File: src/rtl/sipo_deserializer_pkg.sv
// Shared SIPO/PISO definitions: default word width, FSM encoding
// and the bit-counter width derivation.
package sipo_deserializer_pkg;

    localparam int D_SIZE_DEF = 4;

    typedef enum logic {
        IDLE  = 1'b0,
        SHIFT = 1'b1
    } state_t;

    function automatic int cnt_width(input int d);
        return (d < 2) ? 1 : $clog2(d);
    endfunction

endpackage

File: src/rtl/sipo_deserializer_out_buf.sv
// Output holding register for the SIPO stage: valid/ready handshake
// plus the sticky overrun flag for words dropped under backpressure.
module sipo_out_buf
    import sipo_deserializer_pkg::*;
#(
    parameter int D_SIZE = D_SIZE_DEF
) (
    input  logic              clk,
    input  logic              rst_n,
    input  logic              load,
    input  logic [D_SIZE-1:0] word,
    input  logic              out_ready,
    input  logic              clr_overrun,
    output logic [D_SIZE-1:0] parallel_out,
    output logic              out_valid,
    output logic              overrun
);

    logic xfer;
    logic take;
    logic drop;

    assign xfer = out_valid & out_ready;
    // A consumed slot can be refilled on the same edge.
    assign take = load & (~out_valid | out_ready);
    assign drop = load & out_valid & ~out_ready;

    always_ff @(posedge clk or negedge rst_n) begin
        if (!rst_n) begin
            parallel_out <= '0;
            out_valid    <= 1'b0;
        end else if (take) begin
            parallel_out <= word;
            out_valid    <= 1'b1;
        end else if (xfer) begin
            out_valid    <= 1'b0;
        end
    end

    always_ff @(posedge clk or negedge rst_n) begin
        if (!rst_n) begin
            overrun <= 1'b0;
        end else if (drop) begin
            overrun <= 1'b1;
        end else if (clr_overrun) begin
            overrun <= 1'b0;
        end
    end

endmodule

File: src/rtl/sipo_deserializer.sv
// Serial-in parallel-out receive stage, LSB first, with a
// double-buffered parallel output.
module sipo_deserializer
    import sipo_deserializer_pkg::*;
#(
    parameter int D_SIZE = D_SIZE_DEF
) (
    input  logic              clk,
    input  logic              rst_n,
    input  logic              start,
    input  logic              bit_valid,
    input  logic              serial_in,
    input  logic              out_ready,
    input  logic              clr_overrun,
    output logic [D_SIZE-1:0] parallel_out,
    output logic              out_valid,
    output logic              busy,
    output logic              overrun
);

    localparam int CNT_W = cnt_width(D_SIZE);
    localparam logic [CNT_W-1:0] CNT_LAST = CNT_W'(D_SIZE - 1);

    state_t            state;
    logic [CNT_W-1:0]  cnt;
    logic [D_SIZE-1:0] sr;
    logic [D_SIZE-1:0] sr_next;
    logic              last_bit;
    logic              sr_unused;

    assign sr_next   = {serial_in, sr[D_SIZE-1:1]};
    assign sr_unused = sr[0];
    assign busy      = (state == SHIFT);
    assign last_bit  = (state == SHIFT) & bit_valid & ~start
                     & (cnt == CNT_LAST);

    always_ff @(posedge clk or negedge rst_n) begin
        if (!rst_n) begin
            state <= IDLE;
            cnt   <= '0;
            sr    <= '0;
        end else if (bit_valid) begin
            unique case (state)
                IDLE: begin
                    if (start) begin
                        sr    <= sr_next;
                        cnt   <= CNT_W'(1);
                        state <= SHIFT;
                    end
                end
                SHIFT: begin
                    sr <= sr_next;
                    if (start) begin
                        // Restart discards the partial frame silently.
                        cnt <= CNT_W'(1);
                    end else if (cnt == CNT_LAST) begin
                        cnt   <= '0;
                        state <= IDLE;
                    end else begin
                        cnt <= cnt + CNT_W'(1);
                    end
                end
                default: state <= IDLE;
            endcase
        end
    end

    sipo_out_buf #(
        .D_SIZE(D_SIZE)
    ) u_out_buf (
        .clk          (clk),
        .rst_n        (rst_n),
        .load         (last_bit),
        .word         (sr_next),
        .out_ready    (out_ready),
        .clr_overrun  (clr_overrun),
        .parallel_out (parallel_out),
        .out_valid    (out_valid),
        .overrun      (overrun)
    );

endmodule
File: config.mk
export PLATFORM = ihp-sg13g2
export DESIGN_NAME = sipo_deserializer
export DESIGN_NICKNAME = d
export VERILOG_FILES = /design/src/rtl/sipo_deserializer_pkg.sv /design/src/rtl/sipo_deserializer_out_buf.sv /design/src/rtl/sipo_deserializer.sv
export SDC_FILE = /design/constraint.sdc
export NUM_CORES = 1
export LEC_CHECK = 0
export BUFFER_PORTS_ARGS = -buffer_cell sg13g2_buf_2
export CORE_AREA = 24 24 87 90
export CTS_BUF_LIST = sg13g2_buf_4 sg13g2_buf_8 sg13g2_buf_16
export DETAILED_ROUTE_END_ITERATION = 7
export DIE_AREA = 0 0 111 114
export RECOVER_POWER = 100
export SLEW_MARGIN = 20
export SYNTH_ARGS = -nofsm -noshare
export SYNTH_HDL_FRONTEND = slang
export SYNTH_SLANG_ARGS = --single-unit
File: constraint.sdc
create_clock -name clk -period 1.5 [get_ports clk]
set_input_delay 0.15 -clock clk [delete_from_list [all_inputs] [get_ports clk]]
set_output_delay 0.15 -clock clk [all_outputs]
set_load 0.01 [all_outputs]
## Word-level counts from Yosys, hierarchy flattened

Index checks and enable logic that the tools add are counted.

| operators by class | value |
|---|---|
| add/subtract/negate cells | 1 |
| equality and inequality tests | 2 |
| mux-type cells | 14 |
| bitwise gates (word level) | 12 |
| reduce and logical (&&, ||, !) cells | 3 |

Operators with widths:

| kind | number |
|---|---|
| $pmux W4 S2 | 1 |
| $and A1 B1 Y1 | 7 |
| $mux W1 | 7 |
| $mux W2 | 3 |
| $mux W4 | 1 |
| $not A1 Y1 | 4 |
| $pmux W2 S2 | 1 |
| $reduce_bool A2 Y1 | 2 |
| $add A2 B1 Y2 const B | 1 |
| $eq A2 B2 Y1 const B | 1 |
| $ne A2 B2 Y1 const B | 1 |
| $pmux W1 S2 | 1 |
| $reduce_and A2 Y1 | 1 |
| $or A1 B1 Y1 | 1 |

| storage, ports and cells | value |
|---|---|
| bits in registers | 13 |
| input bits | 7 |
| output and inout port bits | 7 |
| logic and storage cells | 38 |

## Logic depth before layout (Yosys ltp)

Gate-level depths: netlist of the first run.

| logic depth | value |
|---|---|
| word-level depth | 6 |
| gate-level depth with buffers | 3 |

## By module

From an unflattened synthesis of the first run, not the netlist that was laid out.

| second synthesis, totals | value |
|---|---|
| cell total of the unflattened synthesis | 42 |
| area total of the unflattened synthesis | 912.6 um^2 |

Modules (own cells, without submodules):

| module | times used | cells an instance | area each (um^2) | sequential area each (um^2) |
|---|---|---|---|---|
| sipo_deserializer | 1 | 26 | 489.8 | 293.9 |
| sipo_out_buf | 1 | 16 | 422.8 | 293.9 |

## Worst setup path before layout of the first run

No wires, ideal clock.

| timing path | value |
|---|---|
| path type | reg-to-reg |
| from | register state, in the netlist busy |
| to | register u_out_buf.parallel_out[0] |
| library setup time | 0.118 ns |
| arrival time | 0.797 ns |
| data required time | 1.382 ns |
| setup slack | 0.585 ns |
| cell stages (with the launch flop) | 4 |
| clock period less this slack | 0.915 ns |
| path through | dfrbpq_1 -> nor2b_2 -> nand4_1 -> mux2_1 |

| between the ends | value |
|---|---|
| word-level cells in the longest chain between the ends | 4 |

Ends and longest elaborated chain:

| element | line | source |
|---|---|---|
| start: declaration | sipo_deserializer.sv:24 | `state_t state;` |
| start signal: assignment | sipo_deserializer.sv:39 | `state <= IDLE;` |
| start signal: assignment | sipo_deserializer.sv:48 | `state <= SHIFT;` |
| start signal: assignment | sipo_deserializer.sv:58 | `state <= IDLE;` |
| $and A1 B1 Y1 (2 in series) | sipo_deserializer.sv:34 | `assign last_bit = (state == SHIFT) & bit_valid & ~start` |
| $and A1 B1 Y1 | sipo_deserializer.sv:35 | `& (cnt == CNT_LAST);` |
| $and A1 B1 Y1 | sipo_deserializer_out_buf.sv:25 | `assign take = load & (~out_valid \| out_ready);` |
| end signal: assignment | sipo_deserializer_out_buf.sv:33 | `parallel_out <= word;` |
| end: declaration | sipo_deserializer_out_buf.sv:14 | `output logic [D_SIZE-1:0] parallel_out,` |

No other way between the ends.
A chain may end at the register's enable or synchronous reset.

## Worst setup path in the final report of the first run

| timing path | value |
|---|---|
| from | register state, in the netlist busy |
| to | register u_out_buf.parallel_out[3] |

The elaborated chain is that of the path after synthesis.

==> impl_metrics.tcl, run 1 <==
set metrics [dict create \
    status "finished, final reports clean" \
    grt_setup_unrepaired "no" \
    setup_viol 0 \
    path_class "reg -> reg" \
    worstPathRequired_ps 1550 \
    grt.total_usage_pct 1.83 \
    period_share_pct 69.6 \
    routed_wirelength_um 1460 \
    start_util_pct 23.2 \
    critPathBufInv 0 \
    postRouteAntennaNets 0 \
    fin_tns_setup_ps 0 \
    cts_setup_buffers 0 \
    core_sq_um 3800 \
    synth.avg_cell_area_sq_um 23.2 \
    metal2_length_um 502 \
    clk_latency_ps 170 \
    ys_ff_latch 12 \
    max_freq_ghz 0.958 \
    htree_levels 1 \
    antenna_cells 0 \
    crit_chain "nor2b_1, nand4_1, mux2_1" \
    grt_max_degree 9 \
    rows 16 \
    cp_top_family "simple AND/OR/NAND/NOR gates" \
    die-area_sq_um 12700 \
    power_density_nw_per_um2 914 \
    slowest_delay_ps 310 \
    r2r_setup_slack_ps 460 \
    grt_pass1_vias 353 \
    synthesis.nets 45 \
    wl_metal4_um 9 \
    tap_cells 0 \
    hp-class "in -> reg" \
    worstPathMaxFanout 5 \
    yosysUniqueCellTypes 12 \
    die_y_um 114 \
    end_kind "register" \
    arrival_ps 1100 \
    ios 14 \
    dr_total_vias 335 \
    cts_tree "done" \
    worstMarginPinSlew_ps 284 \
    metal3WireLength_um 951 \
    antenna_found_initial 0 \
    synth_cells 38 \
    die_w_um 111 \
    drc 0 \
    ys_warn_count 1 \
    fin_nets 64 \
    syn_area_sq_um 882 \
    finalCriticalPeriod_ps 1040 \
    path_clk_slew_ps 50 \
    drive_above_1_share_pct 14.5 \
    gp_congestion 0.498 \
    avgViaCountPerCell 6.09 \
    clockBufferDepth 2 \
    place_hpwl_um 1220 \
    skew_ps 5.24 \
    wl_per_cell_um 26.6 \
    leakage_uw 0.176 \
    cts.sinks 12 \
    root_buffer "buf_4" \
    cts-hold-fix-buffers 0 \
    syn_to_final_growth_pct 17.1 \
    ir_drop_v 0.00735 \
    overflow 0 \
    grt_pass1_wl_um 2260 \
    fanout_violations 0 \
    first_iter_violations 10 \
    synth.yosys.seq_area_share_pct 66.7 \
    drv_slew 0 \
    fin_hold_ws_ps 170 \
    cts_buffers 3 \
    start_kind "register" \
    cts_resized 0 \
    max-slew-margin-rel_pct 88.7 \
    drtPass1Iterations 3 \
    hold_violations 0 \
    cp_slowest_cell "nand4_1" \
    port_buffers 13 \
    drv_cap 0 \
]
-- cells in the final DEF (no fill, tap or decap) --
cell      netlist  layout
nor2b_1         0       1
and2_1          1       1
nand2b_1        2       2
nand2_1         2       2
o21ai_1         4       4
nand4_1         1       1
a21oi_1         1       1
nand3_1         2       2
mux2_1          7       7
inv_1           3       3
dfrbpq_1       12      12
a22oi_1         2       2
buf_4           0       3
buf_2           0       5
buf_1           0       9
-- final cells by class --
class,count,area [sq um]
Multi-Input combinational cell,23,274
Sequential cell,12,588
Fill cell,275,2770
Clock buffer,3,43.5
Timing Repair Buffer,14,111
Inverter,3,16.3
-- per-layer routing --
metal	track usage [%]	vias up	share of wire (%)
Metal2	2.85	153	34
Metal1	-	178	-
Metal4	0	0	0.62
Metal5	0	-	0
Metal3	4.23	4	65
-- where the power goes --
part / switching, uW / internal [uW]
sequential: 50.5 / 590
clock: 66.0 / 73.6
combinational: 75.0 / 88.9
-- cells in the mapped netlist (all sizes together) --
master / n / area, sq um
nor2b: 1 / 12.7
nand2: 2 / 14.5
mux2: 7 / 127
nand2b: 2 / 18.1
o21ai: 4 / 36.3
nand4: 1 / 10.9
dfrbpq: 12 / 588
and2: 1 / 9.07
nand3: 2 / 18.1
a21oi: 1 / 9.07
inv: 3 / 16.3
a22oi: 2 / 21.7
-- tightest hold or removal path, stage by stage --
cell and delay (ps):
buf_2 50, nand2b_1 60, o21ai_1 40
-- cells by family after synthesis --
logic type	synth area share, %
muxes	14.4
buffers and inverters	1.85
and+or+nand+nor	9.47
AOI/OAI and AO/OA	7.61
DFF	66.7
-- through the flow --
stage / cell area [sq um] / setup WS (ps) / util, % / std cells / total power [uW]
5_1_grt: 1030 / 376 / 27.1 / 55 / 991
2_1_floorplan: 882 / 585 / - / 38 / 741
4_1_cts: 1050 / 513 / 27.6 / 55 / 971
6_report: 1030 / 456 / 27.1 / 55 / 944
3_5_place_dp: 1010 / 533 / 26.5 / 52 / 833
3_3_place_gp: 1010 / 577 / 26.5 / 52 / 832
-- flip-flops by register name (all words and copies together) (netlist names) --
| name | flops |
|---|---|
| u_out_buf.overrun | 1 |
| u_out_buf.out_valid | 1 |
| busy | 1 |
| cnt | 2 |
| sr | 3 |
| u_out_buf.parallel_out | 4 |
-- path summary, 6_finish.rpt --
check,startpoint,to,depth (start not counted)
min in group asynchronous,rst_n,cnt[0],1
max in group asynchronous,rst_n,u_out_buf.parallel_out[1],2
hold / removal,clr_overrun,u_out_buf.overrun,3
setup reg to reg,busy,u_out_buf.parallel_out[3],3
setup / recovery,busy,u_out_buf.parallel_out[3],3
hold reg to reg,u_out_buf.overrun,u_out_buf.overrun,2
No activity file was read; power rests on OpenSTA's default activity.
==> run 2, diff against run 1 <==
Clock period 1.5 ns to 1.07 ns, I/O delays scaled along.
==> impl_metrics.tcl, run 2 (synthesis gave the netlist of run 1 again) <==
set metrics [dict create \
    grt_setup_unrepaired "no" \
    hp-class "in -> reg" \
    htree_levels 1 \
    comb_power_share_pct 17.6 \
    antenna_found_initial 0 \
    die_y_um 114 \
    fin_tns_setup_ps 0 \
    drtPass1Iterations 4 \
    port_buffers 13 \
    dpl_cell_area_sq_um 1010 \
    skew_ps 0.685 \
    largest_reg_flops 4 \
    final_cell_mix "dfrbpq_1 (12), buf_1 (10), mux2_1 (7), buf_2 (5), o21ai_1 (4)" \
    fillers 264 \
    place_hpwl_um 1210 \
    ir_drop_v 0.00579 \
    finalCriticalPeriod_ps 905 \
    antenna_cells 0 \
    worstHoldPathCells 3 \
    end_kind "register" \
    setup_viol 0 \
    clk_latency_ps 170 \
    die-area_sq_um 12700 \
    worstPathMaxFanout 5 \
    rows 16 \
    cts_setup_buffers 0 \
    path_clk_slew_ps 40 \
    ios 14 \
    root_buffer "buf_4" \
    grt_max_degree 9 \
    fin_area_sq_um 1040 \
    fin_nets 65 \
    internal-power_uw 1060 \
    drv_cap 0 \
    tap_cells 0 \
    cts.sinks 12 \
    grt_pass1_wl_um 2230 \
    drive_above_1_share_pct 16.1 \
    cts-hold-fix-buffers 0 \
    max-slew-margin-rel_pct 88.2 \
    gp_congestion 0.500 \
    placed_cells 53 \
    status "finished, final reports clean" \
    p_sw_share_pct 19.6 \
    hold_violations 0 \
    fin_cells 56 \
    max_freq_ghz 1.10 \
    first_iter_violations 23 \
    cts_resized 0 \
    cts_tree "done" \
    drc 0 \
    period_share_pct 84.6 \
    top_register "u_out_buf.parallel_out" \
    worstMarginPinSlew_ps 297 \
    power_density_nw_per_um2 1260 \
    syn_to_final_growth_pct 18.3 \
    wl_per_cell_um 25.1 \
    die_w_um 111 \
    seq_area_sq_um 588 \
    switchingPower_uw 259 \
    leakage_uw 0.176 \
    dr_total_vias 337 \
    final_common_cell "dfrbpq_1" \
    power_frac_clock_pct 14.1 \
    arrival_ps 960 \
    reg.largest.list "u_out_buf.parallel_out: 4 flops, sr: 3 flops, cnt: 2 flops" \
    path_class "reg -> reg" \
    worstPathRequired_ps 1120 \
    grt.total_usage_pct 1.69 \
    multi_input_area_sq_um 278 \
    routed_wirelength_um 1410 \
    overflow 0 \
    start_kind "register" \
    drv_slew 0 \
    cts_buffers 3 \
    grt_pass1_vias 394 \
    fanout_violations 0 \
    clockBufferDepth 2 \
    avgViaCountPerCell 6.02 \
    postRouteAntennaNets 0 \
    core_sq_um 3800 \
    fin_hold_ws_ps 133 \
    power.share.sequential_pct 68.3 \
    start_util_pct 23.2 \
    reg2reg_depth 4 \
]
run 2: changes by cell type in the layout (fill, tap and decap cells not counted), sizes merged:
cell / change
buf: +1
run 2: area by class of cell:
type	count	share of cell area, %
inverters	3	1.57
clock buffers	3	4.17
multi-input cells	23	26.6
flip-flops and latches	12	56.3
repair buffers	15	11.3
run 2: final timing paths:
path / startpoint / end / slack [ps]
setup / recovery: busy / u_out_buf.parallel_out[0] / 160
hold / removal: clr_overrun / u_out_buf.overrun / 130
setup reg to reg: busy / u_out_buf.parallel_out[0] / 160
hold reg to reg: u_out_buf.overrun / u_out_buf.overrun / 300
max in group asynchronous: rst_n / u_out_buf.parallel_out[1] / 590
min in group asynchronous: rst_n / cnt[1] / 200
run 2: power groups by stage:
| stage | Combinational (uW) | Clock (uW) | Sequential, uW |
|---|---|---|---|
| after floorplan | 129 | 0 | 910 |
| after global placement | 259 | 0 | 907 |
| after detailed placement | 259 | 0 | 912 |
| after CTS | 258 | 191 | 906 |
| after global routing | 262 | 205 | 920 |
| final | 232 | 187 | 900 |
run 2: worst max-delay path, stage by stage, from the launching register on:
cell and delay, ps:
dfrbpq_1 230, nor2b_2 160, nand4_1 120, buf_1 140, mux2_1 150
run 2: per-layer routing:
layer / share of wire (%) / up-vias / wire (um) / track usage, %
Metal1: - / 182 / - / -
Metal2: 32 / 153 / 446 / 2.39
Metal3: 68 / 2 / 952 / 4.09
Metal4: 0.50 / 0 / 7 / 0
Metal5: 0 / - / 0 / 0
run 2: through the flow:
step / power (uW) / setup slack, ps / utilization (%)
3_5_place_dp: 1170 / 175 / 26.7
3_3_place_gp: 1170 / 214 / 26.7
2_1_floorplan: 1040 / 155 / -
5_1_grt: 1390 / 101 / 27.4
6_report: 1320 / 165 / 27.4
4_1_cts: 1350 / 165 / 27.8
==> run 3, diff against run 2 <==
Clock period 1.07 ns to 0.9 ns, I/O delays scaled along.
==> impl_metrics.tcl, run 3 (synthesis gave the netlist of run 1 again) <==
set metrics [dict create \
    hold_start "clr_overrun" \
    power_density_nw_per_um2 1510 \
    arrival_ps 930 \
    period_share_pct 97.7 \
    power_frac_clock_pct 14.0 \
    grt_pass1_vias 378 \
    start_kind "register" \
    hp-class "in -> reg" \
    wl_per_cell_um 27.1 \
    end_kind "register" \
    die_w_um 111 \
    fin_cells 57 \
    cts-hold-fix-buffers 0 \
    drv_slew 0 \
    clockBufferDepth 2 \
    power.share.sequential_pct 67.5 \
    drv_cap 0 \
    cts_tree "done" \
    clk_latency_ps 170 \
    worstPathMaxFanout 4 \
    worstPathRequired_ps 950 \
    reg2reg_to "u_out_buf.parallel_out[2]" \
    placed_cells 53 \
    htree_levels 1 \
    path_class "reg -> reg" \
    first_iter_violations 16 \
    final_cell_mix "dfrbpq_1 (11), buf_1 (9), mux2_1 (7), buf_2 (7), o21ai_1 (4)" \
    path_clk_slew_ps 40 \
    metal2_length_um 619 \
    min_to "u_out_buf.overrun" \
    rows 16 \
    r2r_setup_slack_ps 20 \
    fin_area_sq_um 1060 \
    postRouteAntennaNets 0 \
    grt.total_usage_pct 1.81 \
    tap_cells 0 \
    fin_hold_ws_ps 111 \
    drive_above_1_share_pct 21.1 \
    drc 0 \
    p_sw_share_pct 19.9 \
    fillers 266 \
    reg2reg_depth 4 \
    antenna_found_initial 0 \
    dpl_cell_area_sq_um 1020 \
    max-slew-margin-rel_pct 88.4 \
    switchingPower_uw 317 \
    port_buffers 13 \
    root_buffer "buf_4" \
    cts.sinks 12 \
    comb_power_share_pct 18.4 \
    hold_violations 0 \
    internal-power_uw 1270 \
    max_freq_ghz 1.14 \
    utilization_pct 27.8 \
    routed_wirelength_um 1540 \
    gp_congestion 0.498 \
    setup_viol 0 \
    finalCriticalPeriod_ps 879 \
    metal3WireLength_um 921 \
    leakage_uw 0.175 \
    status "finished, final reports clean" \
    start_util_pct 23.2 \
    ios 14 \
    top_register "u_out_buf.parallel_out" \
    core_sq_um 3800 \
    drtPass1Iterations 3 \
    skew_ps 3.92 \
    final_common_cell "dfrbpq_1" \
    syn_to_final_growth_pct 19.8 \
    reg.largest.list "u_out_buf.parallel_out: 4 flops, sr: 3 flops, cnt: 2 flops" \
    ir_drop_v 0.00958 \
    grt_max_degree 9 \
    die_y_um 114 \
    antenna_cells 0 \
    largest_reg_flops 4 \
    die-area_sq_um 12700 \
    overflow 0 \
    startpoint "cnt[0]" \
    fanout_violations 0 \
    cts_buffers 3 \
    avgViaCountPerCell 6.14 \
    worstHoldPathCells 3 \
    fin_nets 66 \
    worstMarginPinSlew_ps 292 \
    dr_total_vias 350 \
    grt_pass1_wl_um 2350 \
    wl_metal4_um 2 \
    r2r_start "cnt[0]" \
]
==> run 3: changes by cell type in the layout (fill, tap and decap cells not counted) <==
cell,change
dfrbpq_1,-1
dfrbpq_2,+1
buf_2,+2
buf_1,-1
==> run 3: area by class of cell <==
| cell class | count | area, sq um | share of cell area, % |
|---|---|---|---|
| inverters | 3 | 16.3 | 1.55 |
| flip-flops and latches | 12 | 590 | 55.8 |
| repair buffers | 16 | 129 | 12.2 |
| multi-input cells | 23 | 278 | 26.3 |
| clock buffers | 3 | 43.5 | 4.12 |
==> run 3: how the worst max path moves through the flow <==
| stage | to | slack (ps) | cells after the start |
|---|---|---|---|
| after detailed placement | u_out_buf.parallel_out[2] | 30 | 4 |
| after global routing | u_out_buf.parallel_out[3] | -30 | 4 |
| after floorplan | u_out_buf.parallel_out[0] | 5 | 3 |
| final | u_out_buf.parallel_out[2] | 20 | 4 |
| after CTS | u_out_buf.parallel_out[2] | 20 | 4 |
| after global placement | u_out_buf.parallel_out[1] | 70 | 4 |
==> run 3: what timing repair did <==
action	CTS	global route
resized for setup	0	2
hold endpoints to repair	0	0
endpoints found under the setup margin	0	4
setup buffers	0	1
==> run 3: worst max-delay path: stages (launching register included) <==
cell      delay (ps)
dfrbpq_1         210
and2_1           140
nand4_1          140
buf_2            140
mux2_1           130
==> run 3: power by group through the flow <==
stage / registers (uW) / logic (uW) / clock network (uW)
6_report: 1070 / 293 / 223
5_1_grt: 1100 / 322 / 249
4_1_cts: 1080 / 310 / 227
3_5_place_dp: 1080 / 310 / 0
3_3_place_gp: 1080 / 307 / 0
2_1_floorplan: 1080 / 154 / 0
==> run 3: per-stage QoR <==
step                      total power, uW  worst slack [ps]  setup TNS (ps)
after global routing                 1670             -25.7           -82.2
after CTS                            1610              16.1               0
after detailed placement             1390              34.2               0
after floorplan                      1240              5.37               0
after global placement               1390              68.5               0
final                                1590              21.1               0
==> run 3: layer usage <==
layer	share of wire [%]	vias to the layer above	track usage, %
Metal1	-	183	-
Metal2	40	165	3.05
Metal3	60	2	4.01
Metal4	0.13	0	0
Metal5	0	-	0
